--- config.mk ---
export PLATFORM = ihp-sg13g2
export DESIGN_NAME = stopwatch_ctrl
export DESIGN_NICKNAME = d
export VERILOG_FILES = /design/src/rtl/stopwatch_pkg.sv /design/src/rtl/lap_fifo.sv /design/src/rtl/stopwatch_ctrl.sv
export SDC_FILE = /design/constraint.sdc
export NUM_CORES = 1
export LEC_CHECK = 0
export BUFFER_PORTS_ARGS = -buffer_cell sg13g2_buf_2
export CAP_MARGIN = 10
export CORE_MARGIN = 24
export CORE_UTILIZATION = 55
export CTS_BUF_LIST = sg13g2_buf_16
export DETAILED_ROUTE_END_ITERATION = 6
export HOLD_SLACK_MARGIN = 0.02
export PLACE_DENSITY = 0.76
export SYNTH_ARGS = -nofsm -noshare
export SYNTH_HDL_FRONTEND = slang
export SYNTH_SLANG_ARGS = --single-unit
--- constraint.sdc ---
create_clock -name i_sclk -period 1.4 [get_ports i_sclk]
set_clock_uncertainty 0.05 [all_clocks]
set_input_delay 0.21 -clock i_sclk [delete_from_list [all_inputs] [get_ports i_sclk]]
set_output_delay 0.21 -clock i_sclk [all_outputs]
set_load 0.01 [all_outputs]
--- src/rtl/stopwatch_pkg.sv ---
// Shared definitions for the stopwatch controller: FSM state encoding
// (also used by the trigger detector) and a small edge helper.
package stopwatch_pkg;

  localparam int ST_W = 2;

  typedef enum logic [ST_W-1:0] {
    S_IDLE    = 2'b00,
    S_RUNNING = 2'b01,
    S_STOPPED = 2'b10,
    S_LAP     = 2'b11
  } sw_state_e;

  localparam logic [ST_W-1:0] ST_IDLE    = 2'b00;
  localparam logic [ST_W-1:0] ST_RUNNING = 2'b01;
  localparam logic [ST_W-1:0] ST_STOPPED = 2'b10;
  localparam logic [ST_W-1:0] ST_LAP     = 2'b11;

  function automatic logic rise_of(input logic cur, input logic prev);
    return cur & ~prev;
  endfunction

endpackage

--- src/rtl/lap_fifo.sv ---
// Lap time FIFO: first-word-fall-through, overwrite-oldest when full,
// sticky overflow flag, synchronous flush.
module lap_fifo
  import stopwatch_pkg::*;
#(
  parameter int CNT_W     = 32,
  parameter int LAP_DEPTH = 8
) (
  input  logic                         i_clk,
  input  logic                         i_rst_n,
  input  logic                         i_push,
  input  logic                         i_pop,
  input  logic                         i_flush,
  input  logic [CNT_W-1:0]             i_wdata,
  output logic [CNT_W-1:0]             o_rdata,
  output logic                         o_empty,
  output logic [$clog2(LAP_DEPTH):0]   o_num,
  output logic                         o_ovf
);

  localparam int AW = $clog2(LAP_DEPTH);
  localparam int NW = AW + 1;
  localparam logic [AW-1:0] PTR_ONE  = AW'(1);
  localparam logic [NW-1:0] NUM_ONE  = NW'(1);
  localparam logic [NW-1:0] NUM_FULL = NW'(LAP_DEPTH);

  logic [CNT_W-1:0] r_mem [LAP_DEPTH];
  logic [AW-1:0]    r_wptr;
  logic [AW-1:0]    r_rptr;
  logic [NW-1:0]    r_num;
  logic             r_ovf;

  logic w_empty;
  logic w_full;
  logic w_pop_ok;
  logic w_wr_en;

  assign w_empty  = (r_num == '0);
  assign w_full   = (r_num == NUM_FULL);
  assign w_pop_ok = i_pop & ~w_empty;
  assign w_wr_en  = i_push & ~i_flush;

  always_ff @(posedge i_clk or negedge i_rst_n) begin
    if (!i_rst_n) begin
      r_wptr <= '0;
      r_rptr <= '0;
      r_num  <= '0;
      r_ovf  <= 1'b0;
    end else if (i_flush) begin
      r_wptr <= '0;
      r_rptr <= '0;
      r_num  <= '0;
      r_ovf  <= 1'b0;
    end else if (i_push && w_pop_ok) begin
      // Simultaneous push and pop keeps occupancy; never an overwrite.
      r_wptr <= r_wptr + PTR_ONE;
      r_rptr <= r_rptr + PTR_ONE;
    end else if (i_push && w_full) begin
      r_wptr <= r_wptr + PTR_ONE;
      r_rptr <= r_rptr + PTR_ONE;
      r_ovf  <= 1'b1;
    end else if (i_push) begin
      r_wptr <= r_wptr + PTR_ONE;
      r_num  <= r_num + NUM_ONE;
    end else if (w_pop_ok) begin
      r_rptr <= r_rptr + PTR_ONE;
      r_num  <= r_num - NUM_ONE;
    end
  end

  always_ff @(posedge i_clk) begin
    if (w_wr_en) begin
      r_mem[r_wptr] <= i_wdata;
    end
  end

  assign o_rdata = w_empty ? '0 : r_mem[r_rptr];
  assign o_empty = w_empty;
  assign o_num   = r_num;
  assign o_ovf   = r_ovf;

endmodule

--- src/rtl/stopwatch_ctrl.sv ---
// Stopwatch sequencing controller: button edge detection, run/stop/lap FSM,
// display hold timer and lap recording into lap_fifo.
module stopwatch_ctrl
  import stopwatch_pkg::*;
#(
  parameter int CNT_W       = 32,
  parameter int LAP_DEPTH   = 8,
  parameter int HOLD_CYCLES = 100000000
) (
  input  logic                         i_sclk,
  input  logic                         i_reset_n,
  input  logic                         i_start_stop,
  input  logic                         i_lap_reset,
  input  logic [CNT_W-1:0]             i_count,
  input  logic                         i_lap_rd,
  output logic                         o_count_init,
  output logic                         o_count_enb,
  output logic                         o_latch_count,
  output logic                         o_disp_hold,
  output logic [CNT_W-1:0]             o_lap_value,
  output logic                         o_lap_empty,
  output logic [$clog2(LAP_DEPTH):0]   o_lap_num,
  output logic                         o_lap_ovf,
  output logic [1:0]                   o_state
);

  localparam int TMR_W = (HOLD_CYCLES > 1) ? $clog2(HOLD_CYCLES) : 1;
  localparam logic [TMR_W-1:0] TMR_LOAD = TMR_W'(HOLD_CYCLES - 1);
  localparam logic [TMR_W-1:0] TMR_ONE  = TMR_W'(1);

  logic             r_start_prev;
  logic             r_lap_prev;
  logic [1:0]       r_state;
  logic [TMR_W-1:0] r_timer;
  logic             r_latch;

  logic             w_start_rise;
  logic             w_lap_rise;
  logic [1:0]       w_nxt_state;
  logic             w_latch;
  logic             w_push;
  logic             w_flush;
  logic             w_tmr_load;

  assign w_start_rise = rise_of(i_start_stop, r_start_prev);
  assign w_lap_rise   = rise_of(i_lap_reset, r_lap_prev);

  // Start always outranks lap; in LAP any button outranks timer expiry.
  always_comb begin
    w_nxt_state = r_state;
    w_latch     = 1'b0;
    w_push      = 1'b0;
    w_flush     = 1'b0;
    w_tmr_load  = 1'b0;
    case (r_state)
      ST_IDLE: begin
        if (w_start_rise) begin
          w_nxt_state = ST_RUNNING;
        end
      end
      ST_RUNNING: begin
        if (w_start_rise) begin
          w_nxt_state = ST_STOPPED;
          w_latch     = 1'b1;
        end else if (w_lap_rise) begin
          w_nxt_state = ST_LAP;
          w_latch     = 1'b1;
          w_push      = 1'b1;
          w_tmr_load  = 1'b1;
        end
      end
      ST_LAP: begin
        if (w_start_rise) begin
          w_nxt_state = ST_STOPPED;
          w_latch     = 1'b1;
        end else if (w_lap_rise) begin
          w_latch     = 1'b1;
          w_push      = 1'b1;
          w_tmr_load  = 1'b1;
        end else if (r_timer == '0) begin
          w_nxt_state = ST_RUNNING;
        end
      end
      ST_STOPPED: begin
        if (w_start_rise) begin
          w_nxt_state = ST_RUNNING;
        end else if (w_lap_rise) begin
          w_nxt_state = ST_IDLE;
          w_flush     = 1'b1;
        end
      end
      default: begin
        w_nxt_state = ST_IDLE;
      end
    endcase
  end

  always_ff @(posedge i_sclk or negedge i_reset_n) begin
    if (!i_reset_n) begin
      r_start_prev <= 1'b0;
      r_lap_prev   <= 1'b0;
      r_state      <= ST_IDLE;
      r_latch      <= 1'b0;
    end else begin
      r_start_prev <= i_start_stop;
      r_lap_prev   <= i_lap_reset;
      r_state      <= w_nxt_state;
      r_latch      <= w_latch;
    end
  end

  always_ff @(posedge i_sclk or negedge i_reset_n) begin
    if (!i_reset_n) begin
      r_timer <= '0;
    end else if (w_tmr_load) begin
      r_timer <= TMR_LOAD;
    end else if ((r_state == ST_LAP) && (r_timer != '0)) begin
      r_timer <= r_timer - TMR_ONE;
    end
  end

  lap_fifo #(
    .CNT_W     (CNT_W),
    .LAP_DEPTH (LAP_DEPTH)
  ) u_lap_fifo (
    .i_clk   (i_sclk),
    .i_rst_n (i_reset_n),
    .i_push  (w_push),
    .i_pop   (i_lap_rd),
    .i_flush (w_flush),
    .i_wdata (i_count),
    .o_rdata (o_lap_value),
    .o_empty (o_lap_empty),
    .o_num   (o_lap_num),
    .o_ovf   (o_lap_ovf)
  );

  assign o_count_init  = (r_state == ST_IDLE);
  assign o_count_enb   = (r_state == ST_RUNNING) || (r_state == ST_LAP);
  assign o_disp_hold   = (r_state == ST_STOPPED) || (r_state == ST_LAP);
  assign o_latch_count = r_latch;
  assign o_state       = r_state;

endmodule
## Word level (Yosys, flattened, before mapping)

Memory sizes are Yosys's and may differ from the RTL's.
Cells that the tools add are included.

| cells by class | value |
|---|---|
| add/subtract/negate cells | 5 |
| equality and inequality tests | 12 |
| multiplexer cells | 37 |
| bitwise operators | 8 |
| reduce and logical (&&, ||, !) cells | 19 |

Operators by type and width:

| kind | number |
|---|---|
| 2-to-1 mux 27 bit | 2 |
| 2-to-1 mux 32 bit | 1 |
| zero test 27 bit | 1 |
| 2-to-1 mux 3 bit | 9 |
| nonzero test 27 bit | 1 |
| subtractor 27 x 1 -> 27 bit, second input constant | 1 |
| 2-to-1 mux 4 bit | 5 |
| 2-to-1 mux 2 bit | 8 |
| != test 3 bit, second input constant | 4 |
| 2-to-1 mux 1 bit | 11 |
| one-hot mux 2 bit (4 select lines) | 1 |
| nonzero test 4 bit | 2 |
| adder 3 x 1 -> 3 bit, second input constant | 2 |
| != test 2 x 1 -> 1 bit, second input constant | 3 |
| AND reduction 5 bit | 1 |
| adder 4 x 1 -> 4 bit, second input constant | 1 |
| AND 1 bit | 4 |
| == test 2 bit, second input constant | 2 |
| == test 4 bit, second input constant | 1 |
| zero test 4 bit | 1 |
| != test 4 bit, second input constant | 1 |
| inverter 1 bit | 4 |
| AND reduction 2 bit | 2 |
| nonzero test 2 bit | 2 |
| 8 further kinds | 11 |

| word-level totals | value |
|---|---|
| flip-flop bits (word level) | 43 |
| RAM bits | 256 |
| bits of input ports | 37 |
| output and inout port bits | 44 |
| word-level logic and storage cells | 91 |
| memories kept | 1 |

Memory list:

| memory | words | width | rd ports | clocked after memory_dff | wr ports | RTL line | source |
|---|---|---|---|---|---|---|---|
| u_lap_fifo.r_mem | 8 | 32 | 1 | 0 | 1 | lap_fifo.sv:27 | `logic [CNT_W-1:0] r_mem [LAP_DEPTH];` |

## Logic depth before layout (Yosys ltp)

Gate-level depths: netlist (run 1).

| depth | value |
|---|---|
| word-level depth | 9 |
| gate-level depth with buffers | 9 |
| mapped depth without buffers | 6 |

## By module

From an unflattened synthesis (run 1), not the netlist that was laid out.

| second synthesis, totals | value |
|---|---|
| cell total of the unflattened synthesis | 1021 |
| area total of the unflattened synthesis | 26216.3 um2 |

By module, submodules not included:

| module | times used | cells each | area an instance (um2) | sequential area each (um2) |
|---|---|---|---|---|
| lap_fifo | 1 | 848 | 23242.5 | 13080.0 |
| stopwatch_ctrl | 1 | 173 | 2973.8 | 1567.6 |

## Worst setup path after synthesis (run 1)

Ideal clock, no wire load.

| timing | value |
|---|---|
| path kind | reg2reg |
| from | register r_state[0], in the netlist o_state[0] |
| to | memory u_lap_fifo.r_mem[4][10] |
| library setup time | 0.122 ns |
| arrival | 1.125 ns |
| required time | 1.228 ns |
| setup slack | 0.103 ns |
| cell stages (with the launch flop) | 8 |
| buffers on the path | 2 |
| period minus slack after synthesis | 1.297 ns |
| path through | dfrbpq_1 -> buf_8 -> inv_2 -> nor3_2 -> nand2_2 -> nor3_2 -> buf_8 -> mux2_1 |

| on the way | value |
|---|---|
| word-level cells in the longest chain between the ends | 6 |
| elaborated cells between the ends (all ways) | 10 |
| those cells by class | eq/ne (3); mux (4); bitwise (2); reduce/logical (1) |

Ends and longest elaborated chain:

| item | RTL line | source |
|---|---|---|
| start: declaration | stopwatch_ctrl.sv:33 | `logic [1:0] r_state;` |
| start signal: assignment | stopwatch_ctrl.sv:107 | `r_state <= w_nxt_state;` |
| == test 2 bit or == test 2 x 1 -> 1 bit (tied branches) | stopwatch_ctrl.sv:55 | `case (r_state)` |
| OR reduction 2 bit (no line) or 2-to-1 mux 1 bit (tied branches) | -- |  |
| 2-to-1 mux 1 bit or inverter 1 bit (tied branches) | -- |  |
| AND 1 bit * | lap_fifo.sv:41 | `assign w_wr_en = i_push & ~i_flush;` |
| 2-to-1 mux 1 bit * | lap_fifo.sv:72 | `if (w_wr_en) begin` |
| 2-to-1 mux 1 bit (not written as such) * | lap_fifo.sv:73 | `r_mem[r_wptr] <= i_wdata;` |
| end: declaration | lap_fifo.sv:27 |  |

Mark *: on every way between the ends. The rest lies on a longest branch, timed or not.

## Worst setup path after layout (run 1)

| timing | value |
|---|---|
| from | register u_lap_fifo.r_rptr[0] |
| to | output o_lap_value[13] |

| on the way | value |
|---|---|
| word-level cells in the longest chain between the ends | 2 |

Ends and longest elaborated chain:

| item | RTL line | source |
|---|---|---|
| start: declaration | lap_fifo.sv:29 | `logic [AW-1:0] r_rptr;` |
| start signal: assignment | lap_fifo.sv:57 | `r_rptr <= r_rptr + PTR_ONE;` |
| start signal: assignment | lap_fifo.sv:60 | `r_rptr <= r_rptr + PTR_ONE;` |
| start signal: assignment | lap_fifo.sv:66 | `r_rptr <= r_rptr + PTR_ONE;` |
| memory (8 x 32 bit) | -- |  |
| 2-to-1 mux 32 bit | lap_fifo.sv:77 | `assign o_rdata = w_empty ? '0 : r_mem[r_rptr];` |
| end: declaration | stopwatch_ctrl.sv:20 | `output logic [CNT_W-1:0] o_lap_value,` |

No other way between the ends.

==> results of run 1 <==
## final timing paths
| path | startpoint | end | slack, ns |
|---|---|---|---|
| hold / removal | i_lap_reset | r_lap_prev$_DFF_PN0_ | 0.07 |
| setup reg to reg | r_timer[13]$_DFFE_PN0P_ | r_timer[25]$_DFFE_PN0P_ | 0.08 |
| setup / recovery | u_lap_fifo.r_rptr[0]$_DFFE_PN0P_ | o_lap_value[13] | -0.08 |
| max in group asynchronous | i_reset_n | r_timer[19]$_DFFE_PN0P_ | 0.85 |
| min in group asynchronous | i_reset_n | r_timer[23]$_DFFE_PN0P_ | 0.15 |
| hold reg to reg | u_lap_fifo.o_ovf$_DFFE_PN0P_ | u_lap_fifo.o_ovf$_DFFE_PN0P_ | 0.24 |
## flip-flops by register name, indices dropped and copies added (netlist names)
| signal | cells |
|---|---|
| o_latch_count | 1 |
| o_state | 2 |
| r_lap_prev | 1 |
| r_start_prev | 1 |
| r_timer | 27 |
| u_lap_fifo.o_num | 4 |
| u_lap_fifo.o_ovf | 1 |
| u_lap_fifo.r_mem | 256 |
| u_lap_fifo.r_rptr | 3 |
| u_lap_fifo.r_wptr | 3 |
## repair_timing
item,CTS,global route
resized for setup,50,25
setup endpoints to repair,33,201
pin swaps,12,13
setup buffers,6,14
endpoints found under the hold margin,1,0
hold buffers,1,0
## power groups by stage
stage                     Sequential, uW  Combinational (uW)  Clock, uW
after floorplan                    16900                6210          0
after global placement             17300                8180          0
after detailed placement           17400                8300          0
after CTS                          17300                8900       7750
after global routing               17600                9640       8070
final                              17300                8980       7720
## worst reg2reg max path, stage by stage (launching register included)
cell and delay [ns]:
dfrbpq_1 0.19, nor3_1 0.19, nand3_1 0.17, buf_1 0.15
nor4_2 0.19, nand4_1 0.16, a21oi_1 0.09
## final cells by class
cell class              instances  area [um2]  area share, %
clock buffers                  50        2268          7.057
tie cells                     256        1858          5.781
inverters                      12       72.58         0.2258
multi-input cells             615       10200          31.73
flip-flops and latches        299       14650          45.60
repair buffers                226        3088          9.609
## logic make-up after synthesis
| kind of cell | Yosys count | synth area share (%) |
|---|---|---|
| buf+inv | 122 | 4.170 |
| compound gates | 77 | 2.907 |
| xor+xnor | 8 | 0.4516 |
| simple gates | 203 | 7.437 |
| other cells | 1 | 0.02822 |
| mux | 327 | 28.04 |
| flops | 299 | 56.96 |
## cell usage in the layout (no fill, tap or decap), types with 6 or more instances in the layout
cell type	synthesis	routed
tiehi	1	256
buf_2	35	95
buf_4	1	11
or3_1	8	8
and2_1	7	7
o21ai_1	19	19
buf_16	0	64
nor2_1	24	24
buf_1	66	65
a21o_1	7	7
mux4_1	64	64
a21oi_2	1	27
nor3_1	10	9
nand3_1	14	14
inv_1	10	10
nand4_1	6	6
nand2_2	2	13
nor3_2	5	6
dfrbpq_1	299	296
xnor2_1	6	6
buf_8	8	40
nand2_1	51	40
mux2_1	263	263
a21oi_1	46	20
nand2b_1	39	39
## metal layers
layer | wire length [um] | track usage, % | vias to the layer above
Metal1 | - | - | 4617
Metal2 | 23100 | 19.51 | 3903
Metal3 | 19150 | 13.24 | 60
Metal4 | 272 | 0.01244 | 0
Metal5 | 0 | 0 | -
## stage by stage
stage,hold WS (ns),setup TNS (ns),total power (uW),utilization (%)
5_1_grt,0.05513,-3.946,35300,70.29
3_3_place_gp,0.2386,-0.7997,25490,63.84
3_5_place_dp,0.2305,-1.124,25700,63.84
2_1_floorplan,0.1922,0,23070,-
4_1_cts,0.04975,-2.444,33980,69.79
6_report,0.07403,-1.158,34000,70.29
==> flow_metrics.env, run 1 <==
export IMPL_min_delay_path_depth=2
export IMPL_area_growth_pct=24.98
export IMPL_crit_type="reg2out"
export IMPL_yosysSeqAreaShare_pct=56.96
export IMPL_drc=0
export IMPL_die_x_um=264.2
export IMPL_path_delay_family="buffers and inverters"
export IMPL_wirelength_mm=42.53
export IMPL_slew_headroom_pct=90.91
export IMPL_ios=81
export IMPL_start_util_pct=56.24
export IMPL_ir_drop_uv=24020
export IMPL_critPathBufInv=4
export IMPL_grt_pass1_wl_mm=66.48
export IMPL_first_global_vias=9508
export IMPL_fin_crit_ns=1.478
export IMPL_clk_latency_ns=0.26
export IMPL_ys_warn_count=1
export IMPL_synthTopCellsByCount="299 x dfrbpq_1, 263 x mux2_1, 66 x buf_1, 64 x mux4_1, 51 x nand2_1"
export IMPL_drv_slew=0
export IMPL_critical_path_slowest_cell="dfrbpq_2"
export IMPL_cts_tree="built"
export IMPL_taps=0
export IMPL_track_usage_pct=8.040
export IMPL_synthesis_area_um2=25710
export IMPL_antenna_found_initial=0
export IMPL_outcome="finished, violations left"
export IMPL_grt_max_degree=9
export IMPL_drt_initial_drc_count=352
export IMPL_fin_nets=1494
export IMPL_cpMostUsedCell="buf_16"
export IMPL_required_ns=1.14
export IMPL_worstPathArrival_ns=1.22
export IMPL_yosysTopAreaCellShare_pct=56.96
export IMPL_vias=8580
export IMPL_yosysUniqueCellTypes=40
export IMPL_numCtsBuffers=47
export IMPL_path_cells="buf_16 -> buf_16 -> buf_16 -> mux4_1 -> nand2_2 -> a21oi_2 -> buf_2"
export IMPL_drt_vias_per_instance=5.885
export IMPL_cp_end_kind="primary output"
export IMPL_ys_ff_latch=299
export IMPL_ys_flop_type="dfrbpq_1"
export IMPL_ant_nets=0
export IMPL_die_area_um2=69810
export IMPL_placementRows=56
export IMPL_pwr_share_clk_pct=22.7
export IMPL_drive_above_1_share_pct=18.72
export IMPL_avgSynthCellArea_um2=24.80
export IMPL_core_area_um2=45720
export IMPL_hpwl_mm=31.41
export IMPL_die_y_um=264.2
export IMPL_grt_overflow=0
export IMPL_port_buffers=80
export IMPL_synth_most_common_cell="dfrbpq_1"
export IMPL_hold_path_class="in2reg"
export IMPL_ff2ff_path_depth=6
export IMPL_cts_sinks=299
export IMPL_period_share_pct=105.5
export IMPL_gp_congestion=0.5117
export IMPL_fmax_mhz=676.8
export IMPL_clkTransAtPathRegs_ns=0.02
export IMPL_setup_viol=28
export IMPL_clockBufferDepth=3
export IMPL_drv_fanout=0
export IMPL_instances_no_fill=1458
export IMPL_dpl_instance_area_um2=29190
export IMPL_power_switching_uw=6998
export IMPL_powerDensity_nw_per_um2=1058
export IMPL_fin_area_um2=32140
export IMPL_comb_power_share_pct=26.4
export IMPL_cp_depth=7
export IMPL_swShare_pct=20.58
export IMPL_ctsRootBufferMaster="buf_16"
export IMPL_nFillCells=1834
export IMPL_power_internal_uw=27010
export IMPL_max_stage_delay_ns=0.25
export IMPL_critPathMaxFanout=8
export IMPL_wl_per_cell_um=29.17
export IMPL_syn_inst=1037
export IMPL_rsz0062_at_grt="true"
export IMPL_finalHoldViolCount=0
export IMPL_synth_area_leaders="dfrbpq_1 57%, mux2_1 19%, mux4_1 9.5%"
export IMPL_p_seq_share_pct=50.9
export IMPL_synth_top_area_cell="dfrbpq_1"
export IMPL_setup_ws_ns=-0.07754
export IMPL_max_cap_violations=0
export IMPL_leakage_uw=1.125
export IMPL_violations="setup timing"
export IMPL_start_kind="flop"
export IMPL_post_place_ws_ns=-0.03955
export IMPL_cts_htree_levels=3
export IMPL_tightest_slew_ns=0.2280
export IMPL_dp_cells=1390
export IMPL_antenna_cells=0
export IMPL_dr_pass1_iters=4
Note: power is estimated with default switching activity, not from simulation.
==> inputs of run 2 (changes only) <==
--- a/config.mk
+++ b/config.mk
@@ -13,6 +13,7 @@
 export DETAILED_ROUTE_END_ITERATION = 6
 export HOLD_SLACK_MARGIN = 0.02
 export PLACE_DENSITY = 0.76
+export SKIP_LAST_GASP = 1
 export SYNTH_ARGS = -nofsm -noshare
 export SYNTH_HDL_FRONTEND = slang
 export SYNTH_SLANG_ARGS = --single-unit
==> flow_metrics.env, run 2 (same netlist as run 1, synthesis figures left out) <==
export IMPL_slew_headroom_pct=91.01
export IMPL_worstPathArrival_ns=1.22
export IMPL_cp_depth=7
export IMPL_critPathMaxFanout=8
export IMPL_drt_initial_drc_count=344
export IMPL_clockBufferDepth=3
export IMPL_cts_sinks=299
export IMPL_power_internal_uw=27000
export IMPL_start_kind="flop"
export IMPL_nFillCells=1834
export IMPL_clk_latency_ns=0.26
export IMPL_min_from="i_lap_reset"
export IMPL_cts_tree="built"
export IMPL_core_area_um2=45720
export IMPL_drive_above_1_share_pct=18.66
export IMPL_dpl_instance_area_um2=29190
export IMPL_die_x_um=264.2
export IMPL_grt_pass1_wl_mm=66.48
export IMPL_hold_path_class="in2reg"
export IMPL_setup_ws_ns=-0.07505
export IMPL_largest_reg_flops=256
export IMPL_final_common_cell="dfrbpq_1"
export IMPL_fin_nets=1494
export IMPL_leakage_uw=1.125
export IMPL_fin_crit_ns=1.475
export IMPL_clkTransAtPathRegs_ns=0.02
export IMPL_fin_area_um2=32130
export IMPL_gp_congestion=0.5117
export IMPL_period_share_pct=105.4
export IMPL_swShare_pct=20.58
export IMPL_min_delay_path_depth=2
export IMPL_track_usage_pct=8.040
export IMPL_grt_max_degree=9
export IMPL_timing_setup_tns_ns=-1.134
export IMPL_power_switching_uw=6996
export IMPL_powerDensity_nw_per_um2=1058
export IMPL_path_cells="buf_16 -> buf_16 -> buf_16 -> mux4_1 -> nand2_2 -> a21oi_2 -> buf_2"
export IMPL_antenna_cells=0
export IMPL_comb_power_share_pct=26.4
export IMPL_cp_end_kind="primary output"
export IMPL_drv_slew=0
export IMPL_path_delay_family="buffers and inverters"
export IMPL_critPathBufInv=4
export IMPL_start_util_pct=56.24
export IMPL_critical_path_slowest_cell="dfrbpq_2"
export IMPL_fin_util_pct=70.27
export IMPL_ir_drop_uv=24040
export IMPL_max_cap_violations=0
export IMPL_finalHoldViolCount=0
export IMPL_required_ns=1.14
export IMPL_drc=0
export IMPL_ctsRootBufferMaster="buf_16"
export IMPL_hpwl_mm=31.41
export IMPL_ant_nets=0
export IMPL_cpMostUsedCell="buf_16"
export IMPL_pwr_share_clk_pct=22.7
export IMPL_drt_vias_per_instance=5.879
export IMPL_reg2reg_from="r_timer[13]$_DFFE_PN0P_"
export IMPL_numCtsBuffers=47
export IMPL_regMostFlops="u_lap_fifo.r_mem"
export IMPL_ff2ff_path_depth=6
export IMPL_port_buffers=80
export IMPL_taps=0
export IMPL_die_y_um=264.2
export IMPL_dr_pass1_iters=4
export IMPL_grt_overflow=0
export IMPL_tightest_slew_ns=0.2254
export IMPL_die_area_um2=69810
export IMPL_cts_htree_levels=3
export IMPL_placementRows=56
export IMPL_violations="setup timing"
export IMPL_outcome="finished, violations left"
export IMPL_p_seq_share_pct=50.9
export IMPL_rsz0062_at_grt="true"
export IMPL_ios=81
export IMPL_drv_fanout=0
export IMPL_antenna_found_initial=0
export IMPL_critPathLaunch="u_lap_fifo.r_rptr[0]$_DFFE_PN0P_"
export IMPL_power_total_uw=34000
export IMPL_wl_per_cell_um=29.18
export IMPL_area_growth_pct=24.96
export IMPL_setup_viol=28
export IMPL_wirelength_mm=42.54
export IMPL_first_global_vias=9508
export IMPL_layout_common_cells="296 x dfrbpq_1, 263 x mux2_1, 256 x tiehi"
export IMPL_fmax_mhz=677.9
export IMPL_max_stage_delay_ns=0.25
export IMPL_vias=8572
export IMPL_crit_type="reg2out"
==> run 2: changes by cell type in the layout (fill, tap and decap cells not counted) <==
cell and change:
a21oi_1 +1, a21oi_2 -1
==> run 2: worst paths after layout <==
path,to,slack (ns)
max,o_lap_value[13],-0.08
min,r_lap_prev$_DFF_PN0_,0.07
min in group asynchronous,r_timer[23]$_DFFE_PN0P_,0.15
min reg2reg,u_lap_fifo.o_ovf$_DFFE_PN0P_,0.24
max in group asynchronous,r_timer[19]$_DFFE_PN0P_,0.85
max reg2reg,r_timer[25]$_DFFE_PN0P_,0.08
==> run 2: stage by stage <==
stage               hold slack (ns)  setup slack (ns)  cells
CTS                         0.04975           -0.1117   1446
floorplan                    0.1922            0.1031   1292
global placement             0.2386          -0.03813   1390
finish                      0.07397          -0.07505   1458
global route                0.05513           -0.1572   1458
detailed placement           0.2305          -0.03955   1390
==> run 2: layout make-up <==
cell class                      count  area, um2  area share, %
Clock buffer                       50       2268          7.059
Inverter                           12      72.58         0.2259
Multi-Input combinational cell    615      10190          31.72
Sequential cell                   299      14650          45.60
Tie cell                          256       1858          5.782
Timing Repair Buffer              226       3088          9.611
==> run 2: what timing repair did <==
action	CTS	global route
endpoints found under the hold margin	1	0
pin swaps	12	13
setup buffers	6	14
gates resized for setup	50	24
hold buffers	1	0
gates cloned	0	0
setup endpoints to repair	33	201
==> run 2: power groups by stage <==
stage | sequential (uW) | clock [uW] | combinational [uW]
finish | 17300 | 7720 | 8970
global route | 17600 | 8070 | 9640
CTS | 17300 | 7750 | 8900
detailed placement | 17400 | 0 | 8300
global placement | 17300 | 0 | 8180
floorplan | 16900 | 0 | 6210
==> run 2: metal layers <==
metal   routed length [um]  track usage [%]
Metal3               19170            13.24
Metal2               23150            19.51
Metal4                 221          0.01244
Metal5                   0                0
==> inputs of run 3 (changes only) <==
--- a/config.mk
+++ b/config.mk
@@ -5,6 +5,7 @@
 export SDC_FILE = /design/constraint.sdc
 export NUM_CORES = 1
 export LEC_CHECK = 0
+export ABC_AREA = 1
 export BUFFER_PORTS_ARGS = -buffer_cell sg13g2_buf_2
 export CAP_MARGIN = 10
 export CORE_MARGIN = 24
==> flow_metrics.env, run 3 <==
export IMPL_crit_type="reg2out"
export IMPL_clockBufferDepth=3
export IMPL_critPathMaxFanout=8
export IMPL_drv_slew=0
export IMPL_die_y_um=263.5
export IMPL_port_buffers=80
export IMPL_final_common_cell="dfrbpq_1"
export IMPL_antenna_cells=0
export IMPL_fmax_mhz=658.4
export IMPL_ys_warn_count=1
export IMPL_synthesis_area_um2=25540
export IMPL_track_usage_pct=9.644
export IMPL_grt_overflow=0
export IMPL_max_cap_violations=0
export IMPL_ant_nets=0
export IMPL_fin_area_um2=33670
export IMPL_period_share_pct=108.5
export IMPL_vias=12258
export IMPL_critPathLaunch="u_lap_fifo.r_rptr[0]$_DFFE_PN0P_"
export IMPL_yosysSeqAreaShare_pct=57.35
export IMPL_cts_htree_levels=3
export IMPL_clk_latency_ns=0.26
export IMPL_max_stage_delay_ns=0.24
export IMPL_largest_reg_flops=256
export IMPL_grt_pass1_wl_mm=80.49
export IMPL_antenna_found_initial=0
export IMPL_wirelength_mm=52.80
export IMPL_first_global_vias=12176
export IMPL_fin_crit_ns=1.519
export IMPL_cts_sinks=299
export IMPL_critPathCapture="o_lap_value[27]"
export IMPL_dr_pass1_iters=5
export IMPL_slew_headroom_pct=90.52
export IMPL_ios=81
export IMPL_worstPathArrival_ns=1.26
export IMPL_synth_area_leaders="dfrbpq_1 57%, o21ai_1 9.0%, nand2_1 8.4%"
export IMPL_wl_metal3_mm=21.43
export IMPL_finalHoldViolCount=0
export IMPL_fin_nets=2156
export IMPL_avgSynthCellArea_um2=16.21
export IMPL_required_ns=1.14
export IMPL_synthTopCellsByCount="299 x dfrbpq_1, 294 x nand2_1, 252 x o21ai_1, 142 x nand3_1, 136 x nand2b_1"
export IMPL_r2r_setup_slack_ns=-0.06
export IMPL_start_util_pct=56.11
export IMPL_syn_inst=1576
export IMPL_ff2ff_path_depth=11
export IMPL_placementRows=56
export IMPL_outcome="finished, violations left"
export IMPL_drv_fanout=0
export IMPL_gp_congestion=0.4874
export IMPL_post_place_ws_ns=-0.08696
export IMPL_powerDensity_nw_per_um2=1045
export IMPL_leakage_uw=1.019
export IMPL_cp_end_kind="primary output"
export IMPL_rsz0062_at_grt="true"
export IMPL_dpl_instance_area_um2=29540
export IMPL_ir_drop_uv=21700
export IMPL_reg2reg_from="r_lap_prev$_DFF_PN0_"
export IMPL_wl_metal2_mm=29.21
export IMPL_drt_vias_per_instance=5.782
export IMPL_cts_tree="built"
export IMPL_yosysUniqueCellTypes=28
export IMPL_ctsRootBufferMaster="buf_16"
export IMPL_yosysTopAreaCellShare_pct=57.35
export IMPL_hpwl_mm=36.99
export IMPL_die_area_um2=69430
export IMPL_wl_per_cell_um=24.91
export IMPL_critical_path_slowest_cell="dfrbpq_2"
export IMPL_die_x_um=263.5
export IMPL_drive_above_1_share_pct=17.69
export IMPL_tightest_slew_ns=0.2376
export IMPL_ys_ff_latch=299
export IMPL_taps=0
export IMPL_regMostFlops="u_lap_fifo.r_mem"
export IMPL_nFillCells=1901
export IMPL_setup_ws_ns=-0.1189
export IMPL_drc=0
export IMPL_layout_common_cells="295 x dfrbpq_1, 282 x nand2_1, 256 x tiehi"
export IMPL_setup_viol=64
export IMPL_hold_path_class="in2reg"
export IMPL_core_area_um2=45520
export IMPL_area_growth_pct=31.82
export IMPL_start_kind="flop"
export IMPL_grt_max_degree=9
export IMPL_drt_initial_drc_count=843
export IMPL_ys_flop_type="dfrbpq_1"
export IMPL_timing_rr_end="u_lap_fifo.r_mem[6][20]$_DFFE_PP_"
export IMPL_wl_metal4_mm=2.159
export IMPL_synth_most_common_cell="dfrbpq_1"
export IMPL_violations="setup timing"
export IMPL_numCtsBuffers=47
export IMPL_path_cells="nor2_2 -> buf_8 -> buf_16 -> a22oi_1 -> nand3_1 -> and3_1 -> buf_2"
export IMPL_synth_top_area_cell="dfrbpq_1"
export IMPL_clkTransAtPathRegs_ns=0.02
## run 3: layout make-up
cell class | instances | area (um2) | area share (%)
timing repair buffer | 351 | 4759 | 14.13
multi-input combinational | 1089 | 9683 | 28.76
inverter | 75 | 448.2 | 1.331
clock buffer | 50 | 2268 | 6.736
sequential | 299 | 14650 | 43.52
tie | 256 | 1858 | 5.518
## run 3: worst min-delay path by stage
stage,from,to,depth (start not counted)
6_report,i_lap_rd,u_lap_fifo.o_ovf$_DFFE_PN0P_,4
5_1_grt,i_lap_rd,u_lap_fifo.o_ovf$_DFFE_PN0P_,4
4_1_cts,i_lap_rd,u_lap_fifo.o_ovf$_DFFE_PN0P_,4
3_5_place_dp,u_lap_fifo.o_ovf$_DFFE_PN0P_,u_lap_fifo.o_ovf$_DFFE_PN0P_,2
3_3_place_gp,u_lap_fifo.o_ovf$_DFFE_PN0P_,u_lap_fifo.o_ovf$_DFFE_PN0P_,2
2_1_floorplan,i_lap_reset,r_lap_prev$_DFF_PN0_,0
## run 3: metal layers
layer	vias up	share of wire, %	GRT usage (%)
Metal1	6348	-	-
Metal3	344	41	14.50
Metal2	5566	55	25.11
Metal5	-	0	0
Metal4	0	4.1	0.09373
## run 3: worst max-delay path, delay by kind of cell, from the launching register on
kind                   cells  cell delay (ns)
AOI/OAI and AO/OA          1             0.11
buffers and inverters      3             0.29
DFF                        1             0.24
and+or+nand+nor            3             0.36
## run 3: timing repair
action                                  in CTS  in global routing
setup buffers                               13                 33
hold endpoints to repair                     2                  0
pin swaps                                   31                 51
gates resized for setup                    118                108
endpoints found under the setup margin      33                234
hold buffers                                 2                  0
## run 3: power by group
group | switching, uW | internal, uW | total [uW]
registers | 1120 | 15800 | 16900
clock network | 2540 | 5190 | 7740
logic | 5210 | 5330 | 10500
total | 8880 | 26300 | 35200
## run 3: per-stage QoR
| step | utilization (%) | instances | TNS (ns) | power [uW] | hold slack (ns) |
|---|---|---|---|---|---|
| finish | 73.97 | 2120 | -2.884 | 35200 | 0.1601 |
| global route | 73.97 | 2120 | -15.58 | 36750 | 0.1396 |
| CTS | 71.92 | 2090 | -2.948 | 34490 | 0.1176 |
| detailed placement | 64.90 | 2025 | -1.990 | 25420 | 0.2276 |
| global placement | 64.90 | 2025 | -1.247 | 25100 | 0.2230 |
| floorplan | - | 1831 | 0 | 21860 | 0.1922 |
## run 3: kinds of logic (layout without fill, tap and decap cells)
group / count (synthesis) / after routing / synth area share [%]
simple gates: 710 / 710 / 23.45
compound gates: 374 / 374 / 13.56
buf+inv: 187 / 476 / 5.328
other cells: 1 / 256 / 0.02841
xor+xnor: 5 / 5 / 0.2841
flops: 299 / 299 / 57.35
